--- src/rtl/datapath_sequencer.sv ---
// Multi-cycle control sequencer: fetches 16-bit instructions over the shared memory
// port, holds PC/IR, and drives every control input of the register-file/shifter/ALU datapath.
module datapath_sequencer #(
   parameter int PC_W   = 9,
   parameter int RST_PC = 0
) (
   input  logic            clk,
   input  logic            rst_n,
   input  logic [15:0]     mdata,
   input  logic [PC_W-1:0] data_address,
   output logic [2:0]      reg_w,
   output logic [2:0]      reg_a,
   output logic [2:0]      reg_b,
   output logic            write,
   output logic            loada,
   output logic            loadb,
   output logic            loadc,
   output logic            loads,
   output logic            loadm,
   output logic            asel,
   output logic            bsel,
   output logic            csel,
   output logic [3:0]      vsel,
   output logic [1:0]      op,
   output logic [1:0]      shift,
   output logic [15:0]     sximm5,
   output logic [15:0]     sximm8,
   output logic [PC_W-1:0] PC,
   output logic [1:0]      mem_cmd,
   output logic [PC_W-1:0] mem_addr,
   output logic            halted
);

   typedef enum logic [4:0] {
      S_RST, S_IF1, S_IF2, S_UPDPC, S_DECODE, S_WIMM, S_GETA, S_GETB, S_ALU,
      S_WB, S_ADDR, S_RD1, S_RD2, S_WBM, S_STC, S_STW, S_HALT
   } state_t;

   localparam logic [4:0] C_MOVI = 5'b11010;
   localparam logic [4:0] C_MOVR = 5'b11000;
   localparam logic [4:0] C_ADD  = 5'b10100;
   localparam logic [4:0] C_CMP  = 5'b10101;
   localparam logic [4:0] C_AND  = 5'b10110;
   localparam logic [4:0] C_MVN  = 5'b10111;
   localparam logic [4:0] C_LDR  = 5'b01100;
   localparam logic [4:0] C_STR  = 5'b10000;

   localparam logic [1:0] CMD_NONE  = 2'b00;
   localparam logic [1:0] CMD_READ  = 2'b01;
   localparam logic [1:0] CMD_WRITE = 2'b10;

   state_t          r_state;
   state_t          w_next;
   logic [PC_W-1:0] r_pc;
   logic [15:0]     r_ir;

   logic [4:0] w_opc;
   logic [2:0] w_rn;
   logic [2:0] w_rd;
   logic [2:0] w_rm;
   logic [1:0] w_sh;
   logic       w_alu_asel;

   assign w_opc      = r_ir[15:11];
   assign w_rn       = r_ir[10:8];
   assign w_rd       = r_ir[7:5];
   assign w_sh       = r_ir[4:3];
   assign w_rm       = r_ir[2:0];
   // MOV reg and MVN have no A operand, so the ALU sees zero on that side.
   assign w_alu_asel = (w_opc == C_MOVR) || (w_opc == C_MVN);

   assign sximm5 = {{11{r_ir[4]}}, r_ir[4:0]};
   assign sximm8 = {{8{r_ir[7]}}, r_ir[7:0]};
   assign PC     = r_pc;

   always_ff @(posedge clk or negedge rst_n) begin
      if (!rst_n) begin
         r_state <= S_RST;
         r_pc    <= PC_W'(RST_PC);
         r_ir    <= '0;
      end else begin
         r_state <= w_next;
         if (r_state == S_IF2)   r_ir <= mdata;
         if (r_state == S_UPDPC) r_pc <= r_pc + PC_W'(1);
      end
   end

   always_comb begin
      w_next = r_state;
      case (r_state)
         S_RST:    w_next = S_IF1;
         S_IF1:    w_next = S_IF2;
         S_IF2:    w_next = S_UPDPC;
         S_UPDPC:  w_next = S_DECODE;
         S_DECODE: begin
            case (w_opc)
               C_MOVI:                             w_next = S_WIMM;
               C_MOVR, C_MVN:                      w_next = S_GETB;
               C_ADD, C_CMP, C_AND, C_LDR, C_STR:  w_next = S_GETA;
               default:                            w_next = S_HALT;
            endcase
         end
         S_WIMM:   w_next = S_IF1;
         S_GETA:   w_next = (r_ir[15:13] == 3'b101) ? S_GETB : S_ADDR;
         S_GETB:   w_next = S_ALU;
         S_ALU:    w_next = (w_opc == C_CMP) ? S_IF1 : S_WB;
         S_WB:     w_next = S_IF1;
         S_ADDR:   w_next = (w_opc == C_LDR) ? S_RD1 : S_STC;
         S_RD1:    w_next = S_RD2;
         S_RD2:    w_next = S_WBM;
         S_WBM:    w_next = S_IF1;
         S_STC:    w_next = S_STW;
         S_STW:    w_next = S_IF1;
         S_HALT:   w_next = S_HALT;
         default:  w_next = S_RST;
      endcase
   end

   always_comb begin
      reg_w    = '0;
      reg_a    = '0;
      reg_b    = '0;
      write    = 1'b0;
      loada    = 1'b0;
      loadb    = 1'b0;
      loadc    = 1'b0;
      loads    = 1'b0;
      loadm    = 1'b0;
      asel     = 1'b0;
      bsel     = 1'b0;
      csel     = 1'b0;
      vsel     = '0;
      op       = '0;
      shift    = '0;
      mem_cmd  = CMD_NONE;
      mem_addr = data_address;
      halted   = 1'b0;
      case (r_state)
         S_RST:    mem_addr = '0;
         S_IF1, S_IF2: begin
            mem_cmd  = CMD_READ;
            mem_addr = r_pc;
         end
         S_UPDPC, S_DECODE: mem_addr = r_pc;
         S_WIMM: begin
            reg_w = w_rn;
            vsel  = 4'b0100;
            write = 1'b1;
         end
         S_GETA: begin
            reg_a = w_rn;
            loada = 1'b1;
         end
         S_GETB: begin
            reg_b = w_rm;
            loadb = 1'b1;
         end
         S_ALU: begin
            // IR op already equals the required ALU code for every ALU-class instruction.
            asel  = w_alu_asel;
            op    = r_ir[12:11];
            shift = w_sh;
            if (w_opc == C_CMP) loads = 1'b1;
            else                loadc = 1'b1;
         end
         S_WB: begin
            reg_w = w_rd;
            vsel  = 4'b0001;
            write = 1'b1;
         end
         S_ADDR: begin
            bsel  = 1'b1;
            loadm = 1'b1;
         end
         S_RD1, S_RD2: mem_cmd = CMD_READ;
         S_WBM: begin
            reg_w = w_rd;
            vsel  = 4'b0010;
            write = 1'b1;
         end
         S_STC: begin
            reg_b = w_rd;
            csel  = 1'b1;
            loadc = 1'b1;
         end
         S_STW:  mem_cmd = CMD_WRITE;
         S_HALT: halted  = 1'b1;
         default: ;
      endcase
   end

endmodule

--- config.mk ---
export PLATFORM = ihp-sg13g2
export DESIGN_NAME = datapath_sequencer
export DESIGN_NICKNAME = d
export VERILOG_FILES = /design/src/rtl/datapath_sequencer.sv
export SDC_FILE = /design/constraint.sdc
export NUM_CORES = 1
export LEC_CHECK = 0
export BUFFER_PORTS_ARGS = -buffer_cell sg13g2_buf_4
export CAP_MARGIN = 20
export CORE_UTILIZATION = 49
export CTS_CLUSTER_SIZE = 4
export DETAILED_ROUTE_END_ITERATION = 6
export MAX_ROUTING_LAYER = Metal4
export PLACE_DENSITY = 0.89
export SYNTH_ARGS = -nofsm -noshare
export SYNTH_HDL_FRONTEND = slang
export SYNTH_SLANG_ARGS = --single-unit
export TNS_END_PERCENT = 30
--- constraint.sdc ---
create_clock -name clk -period 1.28 [get_ports clk]
set_input_delay 0 -clock clk [delete_from_list [all_inputs] [get_ports clk]]
set_output_delay 0 -clock clk [all_outputs]
set_load 0.02 [all_outputs]
# ---- Word-level counts from Yosys, hierarchy flattened
# Memories as Yosys holds them, arrays and structs flattened.
# Cells that the tools add are included.
dict set report word_totals {
  ff_bits 30
  rom_bits 128
  inputBits 27
  output_inout_bits 79
  wordCells 56
  memories 1
}
dict set report op_classes {
  add_sub_neg 1
  n_eq_ne 21
  muxes 23
  n_reduce_logical 7
}
# memory depth word_bits read_ports rd_clocked_by_memory_dff wr line_no
set mem_list {}
lappend mem_list {{(no name shown)} 32 4 1 0 0 96} ;# case (w_opc)
# op n
set op_table {}
lappend op_table {{$pmux W5 S13} 1}
lappend op_table {{$eq A5 B4 Y1 const B} 9}
lappend op_table {{$eq A5 B3 Y1 const B} 4}
lappend op_table {{$eq A5 B5 Y1 const B} 4}
lappend op_table {{$pmux W9 S2} 1}
lappend op_table {{$pmux W3 S2} 2}
lappend op_table {{$eq A5 B2 Y1 const B} 2}
lappend op_table {{$mux W1} 10}
lappend op_table {{$add A9 B1 Y9 const B} 1}
lappend op_table {{$pmux W3 S3} 1}
lappend op_table {{$mux W4} 2}
lappend op_table {{$reduce_or A4 Y1} 2}
lappend op_table {{$mux W3} 2}
lappend op_table {{$eq A5 B1 Y1 const B} 1}
lappend op_table {{$logic_not A5 Y1} 1}
lappend op_table {{$reduce_or A5 Y1} 1}
lappend op_table {{$mux W2} 2}
lappend op_table {{$pmux W2 S2} 1}
lappend op_table {{$eq A3 B3 Y1 const B} 1}
lappend op_table {{$reduce_or A3 Y1} 1}
lappend op_table {{$pmux W1 S2} 1}
lappend op_table {{$reduce_or A2 Y1} 1}
lappend op_table {{$logic_or A1 B1 Y1} 1}

# ---- Longest topological paths before layout
# Gate-level depths: netlist of the first run.
dict set report logic_depth {
  depth_word 3
  ltp_mapped 7
}

# ---- Worst setup path after synthesis of the first run
# Ideal clock, no wire load.
dict set report synth_path {
  kind {reg-to-reg}
  from {reg r_state[0]}
  to {reg r_state[3]}
  setup_time_ns 0.116
  arrival_time_ns 1.006
  slack_ns 0.158
  stages_incl_launch_ff 6
  n_path_buf 1
  synth_period_minus_slack_ns 1.122
  cell_sequence {dfrbpq_1 buf_2 nand2b_1 nor2_1 a21o_1 or3_1}
}
dict set report synth_via {
  elab_chain_len 3
  elab_cells_between_ends 19
  cone_classes {eq/ne (16); mux (1); reduce/logical (2)}
}
# item line_no
set synth_rtl {}
lappend synth_rtl {{from (decl)} 52} ;# state_t r_state;
lappend synth_rtl {{from (signal assigned)} 82} ;# r_state <= w_next;
lappend synth_rtl {{$eq A5 B4 Y1, or another cell as far along} 90} ;# case (r_state)
lappend synth_rtl {{$reduce_or A5 Y1 (no line)} n/a}
lappend synth_rtl {{$pmux W5 S13 *} 90}
lappend synth_rtl {{net w_next[3]} 53} ;# state_t w_next;
# Mark *: on every way through the listed nets, which the timed path passes. The rest lies on a longest branch.
# A chain may end at the register's enable or synchronous reset.

# ---- Final worst setup path of the first run
dict set report layout_path {
  from {reg r_state[1]}
  to {out op[0]}
}
dict set report layout_via {
  elab_chain_len 2
}
# item line_no
set layout_rtl {}
lappend layout_rtl {{$eq A5 B4 Y1} 138} ;# case (r_state)
lappend layout_rtl {{$mux W2} 138}
lappend layout_rtl {{to (decl)} 24} ;# output logic [1:0] op,
# No other way between the ends.

==> flow_metrics.py, run 1 <==
metrics = {
    "sta": {
        "fmax_ghz": 0.817,
        "fin_crit_sh_pct": 95.7,
        "maxSlewHeadroom_pct": 87.4,
        "max_slew.worst_pin.slew_ns": 0.316,
        "setup_tns_ns": 0,
        "fin_crit_ns": 1.22,
        "fin_ws_ns": 0.0555,
        "maxSlewViolCount": 0,
        "setup_violations": 0,
        "clock_skew_ns": 0.00919,
        "drv_fanout": 0,
        "finalHoldViolations": 0,
    },
    "synth": {
        "avgSynthCellArea_um2": 15.0,
        "synth_top_cell_by_area": "dfrbpq_1",
        "yosys_warnings": 1,
        "ys_top_cells_by_area": "dfrbpq_1 (41%), mux2_1 (8.5%), buf_1 (7.6%)",
        "synth_top_flop_cell": "dfrbpq_1",
        "syn_area_mm2": 0.00362,
        "synthesis.nets": 269,
        "post-synth-top-count-cell": "buf_1",
        "yosys_register_bits": 30,
        "syn_inst": 242,
        "synth-simple-area-share_pct": 26.8,
        "synth_xor_area_share_pct": 4.01,
        "yosys-top-cells-count": "buf_1 (38), dfrbpq_1 (30), nor2_1 (24)",
        "synth_compound_area_share_pct": 8.86,
        "synth_comb_area_leader": "simple AND/OR/NAND/NOR gates",
        "synth_cell_types": 32,
        "netlist.area_leader.share_pct": 40.6,
        "muxShareOfSynthArea_pct": 8.52,
        "seq_area_frac_synth_pct": 40.6,
    },
    "placed_design": {
        "post-place-ws_ns": 0.0962,
        "io_buffers": 104,
        "hpwlAfterDp_mm": 7.51,
        "gp_congestion": 0.741,
        "dp.cells": 326,
        "placed_area_mm2": 0.00496,
    },
    "power": {
        "power_frac_seq_pct": 36.5,
        "p_sw_share_pct": 36.3,
        "combPwrFrac_pct": 54.8,
        "power_density_mw_per_mm2": 1060,
        "p_leak_nw": 159,
        "intPower_mw": 3.74,
        "clkPwrFrac_pct": 8.7,
        "p_switching_mw": 2.13,
        "vdd_drop_max_uv": 7520,
    },
    "layout": {
        "drive_gt1_share_pct": 39.3,
        "fin_cells": 361,
        "fin_util_pct": 77.6,
        "nNetsFinal": 388,
        "area_delta_synth_final_pct": 52.3,
        "fin_area_mm2": 0.00551,
        "diodes": 0,
    },
    "die": {
        "design.die.area_mm2": 0.0146,
        "core_mm2": 0.00711,
        "start_util_pct": 51.0,
        "fp.dieW_um": 121,
        "rows": 22,
        "die_y_um": 121,
        "io_pins": 106,
        "n_tap_cell": 0,
    },
    "global_routing": {
        "grt_pass1_vias": 2036,
        "grt_overflow": 0,
        "antenna_found_initial": 0,
        "grt_max_degree": 9,
        "grt_pass1_wl_mm": 15.1,
        "grt.total_usage_pct": 13.4,
    },
    "worst_setup_path": {
        "cp_data_required_time_ns": 1.28,
        "crit_chain": "buf_4 -> or2_1 -> nor4_2 -> buf_2 -> buf_1 -> and2_1 -> buf_4",
        "cp_max_fo": 8,
        "cpMaxStageDelayCell": "dfrbpq_2",
        "critical_path.top_delay_family": "buffers and inverters",
        "cpMostUsedCell": "buf_4",
        "path_buf_inv": 4,
        "cp-start-kind": "register",
        "arrival_ns": 1.22,
        "cpPeakStageDelay_ns": 0.21,
        "worst_setup_path_end_kind": "output port",
        "crit_type": "register to output port",
    },
    "clocking": {
        "cts_tree": "done",
        "cts-root-buf": "buf_4",
        "clk-insertion-delay-late_ns": 0.22,
        "cts_buffers": 9,
        "clk_pin_slew_ns": 0.04,
        "clk_path_buf_depth": 2,
        "clock_sinks": 30,
        "htreeDepth": 3,
    },
    "outcome": {
        "status": "complete, no violations",
    },
    "drt": {
        "ant_nets": 0,
        "routedWlPerCell_um": 28.2,
        "drtIter0Drc": 154,
        "routed_via_density": 5.72,
        "firstDrtPassIters": 4,
        "drc": 0,
        "vias": 2064,
        "wirelength_mm": 10.2,
    },
    "run": {
        "maxCapViolations": 0,
    },
    "min_path": {
        "hold_class": "input port to output port",
    },
}
-- logic make-up (layout without fill, tap and decap cells) --
family	count (synthesis)	count (layout)
buf+inv	51	170
other cells	1	1
compound gates	29	29
simple gates	104	104
flops	30	30
mux	17	17
xor+xnor	10	10
-- area by class of cell --
cell class                 count  area [µm²]
inverter                       8        43.5
sequential                    30        1480
multi-input combinational    160        1770
timing repair buffer         151        2070
fill                         280        1590
clock inverter                 2        10.9
clock buffer                   9         131
tie                            1        7.26
-- placed cells by master (no fill, tap or decap), types with 9 or more instances in the layout --
cell / count
nand2b_1: 9
nor3_1: 11
dlygate4sd3_1: 17
a21o_1: 14
nor2_1: 19
mux2_1: 17
dfrbpq_1: 26
and2_1: 20
buf_1: 17
inv_1: 10
buf_4: 116
-- flip-flops by register name, indices dropped and copies added, names as in the netlist --
register	cells
r_ir	16
PC	9
r_state	5
-- path summary, 6_finish.rpt --
| path | depth (start not counted) | end | slack (ns) | startpoint |
|---|---|---|---|---|
| min in group asynchronous | 2 | r_ir[8]$_DFFE_PN0P_ | 0.35 | rst_n |
| worst min-delay path | 4 | mem_addr[7] | 0.28 | data_address[7] |
| max in group asynchronous | 4 | PC[0]$_DFFE_PN0P_ | 0.45 | rst_n |
| worst max-delay path | 7 | op[0] | 0.06 | r_state[1]$_DFF_PN0_ |
| worst min register to register | 1 | PC[8]$_DFFE_PN0P_ | 0.30 | PC[8]$_DFFE_PN0P_ |
| worst max register to register | 4 | PC[8]$_DFFE_PN0P_ | 0.09 | r_state[2]$_DFF_PN0_ |
-- per-layer routing --
metal	vias up	GRT usage (%)	wire length [µm]
Metal1	1038	-	-
Metal2	932	26.4	5320
Metal3	94	13.7	4250
Metal4	0	0	609
Metal5	-	-	0
-- metrics by stage --
stage | total power, mW | hold WS, ns
after detailed placement | 5.15 | 0.195
after global placement | 5.08 | 0.194
after global routing | 6.19 | 0.287
after CTS | 5.72 | 0.275
final | 5.87 | 0.275
after floorplan | 3.93 | 0.0970
-- power groups by stage --
stage | registers, mW | clock network [mW] | logic, mW
after floorplan | 2.08 | 0 | 1.85
after global routing | 2.19 | 0.568 | 3.43
after CTS | 2.12 | 0.509 | 3.10
final | 2.14 | 0.511 | 3.22
after detailed placement | 2.13 | 0 | 3.03
after global placement | 2.11 | 0 | 2.97
-- worst register-to-register path, delay by kind of cell (launching register included) --
family	cells	stage delay, ns
flip-flops	1	0.22
AND/OR/NAND/NOR	3	0.72
XOR/XNOR	1	0.13
-- timing repair --
item,in CTS,in global routing
endpoints found under the setup margin,22,26
hold buffers,17,0
setup buffers,1,6
endpoints found under the hold margin,21,0
resized for setup,6,19
pin swaps,1,5
No activity file was read; power rests on OpenSTA's default activity.
==> run 2: changes to the inputs <==
==> constraint.sdc (replaced) <==
create_clock -name clk -period 1.2 [get_ports clk]
set_input_delay 0 -clock clk [delete_from_list [all_inputs] [get_ports clk]]
set_output_delay 0 -clock clk [all_outputs]
set_load 0.02 [all_outputs]
==> flow_metrics.py, run 2 (synthesis results as in run 1) <==
metrics = {
    "outcome": {
        "status": "finished with violations",
        "failed_checks": "setup timing",
    },
    "drt": {
        "vias": 2097,
        "routed_via_density": 5.56,
        "firstDrtPassIters": 4,
        "routedWlPerCell_um": 27.8,
        "drc": 0,
        "ant_nets": 0,
        "wirelength_mm": 10.5,
        "drtIter0Drc": 135,
    },
    "clocking": {
        "clk_path_buf_depth": 2,
        "clock_sinks": 30,
        "clk-insertion-delay-late_ns": 0.23,
        "cts-root-buf": "buf_4",
        "clk_pin_slew_ns": 0.04,
        "cts_tree": "done",
        "cts_buffers": 9,
        "htreeDepth": 3,
    },
    "layout": {
        "multi_input_area_mm2": 0.00178,
        "largest_reg_flops": 16,
        "nNetsFinal": 404,
        "register_area_mm2": 0.00148,
        "nFillCells": 270,
        "layout_common_cells": "buf_4 (114), buf_1 (34), dfrbpq_1 (26), and2_1 (20)",
        "drive_gt1_share_pct": 38.2,
        "regMostFlops": "r_ir",
        "fin_util_pct": 79.2,
        "final_common_cell": "buf_4",
        "area_delta_synth_final_pct": 55.4,
        "diodes": 0,
    },
    "die": {
        "rows": 22,
        "n_tap_cell": 0,
        "design.die.area_mm2": 0.0146,
        "start_util_pct": 51.0,
        "fp.dieW_um": 121,
        "die_y_um": 121,
        "io_pins": 106,
        "core_mm2": 0.00711,
    },
    "sta": {
        "maxSlewViolCount": 0,
        "drv_fanout": 0,
        "holdWs_ns": 0.277,
        "fmax_ghz": 0.827,
        "max_slew.worst_pin.slew_ns": 0.260,
        "clock_skew_ns": 0.00848,
        "rsz0062_at_grt": "yes",
        "setup_violations": 1,
        "maxSlewHeadroom_pct": 89.6,
        "fin_crit_ns": 1.21,
        "fin_ws_ns": -0.00850,
        "finalHoldViolations": 0,
        "fin_crit_sh_pct": 101,
    },
    "placed_design": {
        "hpwlAfterDp_mm": 7.83,
        "post-place-ws_ns": 0.123,
        "gp_congestion": 0.735,
        "io_buffers": 104,
    },
    "power": {
        "vdd_drop_max_uv": 9800,
        "power_density_mw_per_mm2": 1130,
        "p_leak_nw": 153,
    },
    "global_routing": {
        "grt.total_usage_pct": 13.8,
        "grt_pass1_vias": 2072,
        "grt_overflow": 0,
        "antenna_found_initial": 0,
        "grt_max_degree": 9,
        "grt_pass1_wl_mm": 15.6,
    },
    "worst_setup_path": {
        "cp_data_required_time_ns": 1.20,
        "cp-start-kind": "register",
        "worst_setup_path_end_kind": "output port",
        "cp_max_fo": 5,
        "crit_type": "register to output port",
        "arrival_ns": 1.21,
    },
    "run": {
        "maxCapViolations": 0,
    },
    "min_path": {
        "hold_class": "input port to output port",
    },
}
## run 2: cell types whose count changed in the layout (fill, tap and decap cells not counted), moves of 2 or more
cell    previous run  this run
nor2_1            19        17
buf_4            116       114
buf_1             17        34
nor2_2             5         7
## run 2: where the power goes
| part | switching (mW) | internal, mW |
|---|---|---|
| combinational | 1.73 | 1.81 |
| clock | 0.257 | 0.279 |
| sequential | 0.334 | 1.94 |
## run 2: final timing paths
path / endpoint / start / depth (start not counted) / slack [ns]
hold reg to reg: PC[8]$_DFFE_PN0P_ / PC[8]$_DFFE_PN0P_ / 1 / 0.31
setup / recovery: reg_b[2] / r_state[3]$_DFF_PN0_ / 7 / -0.009
min in group asynchronous: r_ir[11]$_DFFE_PN0P_ / rst_n / 2 / 0.35
setup reg to reg: PC[6]$_DFFE_PN0P_ / r_state[0]$_DFF_PN0_ / 6 / 0.06
hold / removal: mem_addr[6] / data_address[6] / 4 / 0.28
max in group asynchronous: PC[4]$_DFFE_PN0P_ / rst_n / 4 / 0.47
## run 2: worst max-delay path, stage by stage (launching register included)
cell and delay (ns):
dfrbpq_2 0.23, buf_1 0.08, nand3b_1 0.14, nor2_2 0.15, buf_1 0.11, and2_1 0.09, a21o_1 0.08, buf_4 0.11
## run 2: per-layer routing
layer   vias to the layer above  wire (µm)  global-route usage [%]
Metal5                        -          0                       -
Metal4                        0        509                  0.0327
Metal3                       81       4270                    13.7
Metal2                      943       5700                    27.7
Metal1                     1073          -                       -
## run 2: through the flow
step	total power [mW]	instance area (µm²)	cells	setup TNS [ns]
4_1_cts	6.22	5490	367	0
2_1_floorplan	4.19	3620	242	0
6_report	6.35	5630	377	-0.00850
3_5_place_dp	5.56	5010	333	0
3_3_place_gp	5.45	5010	333	0
5_1_grt	6.68	5630	377	-0.299
## run 2: cell type report
class	count	share of cell area [%]
clock buffers	9	2.32
clock inverters	2	0.193
inverters	8	0.870
multi-input cells	160	31.6
flip-flops and latches	30	26.2
tie cells	1	0.129
repair buffers	167	38.7
## run 2: timing repair
item                                    in CTS  in global routing
hold buffers                                17                  0
endpoints found under the hold margin       21                  0
pin swaps                                    2                  3
gates resized for setup                      6                 19
endpoints found under the setup margin      19                 28
setup buffers                                6                 10
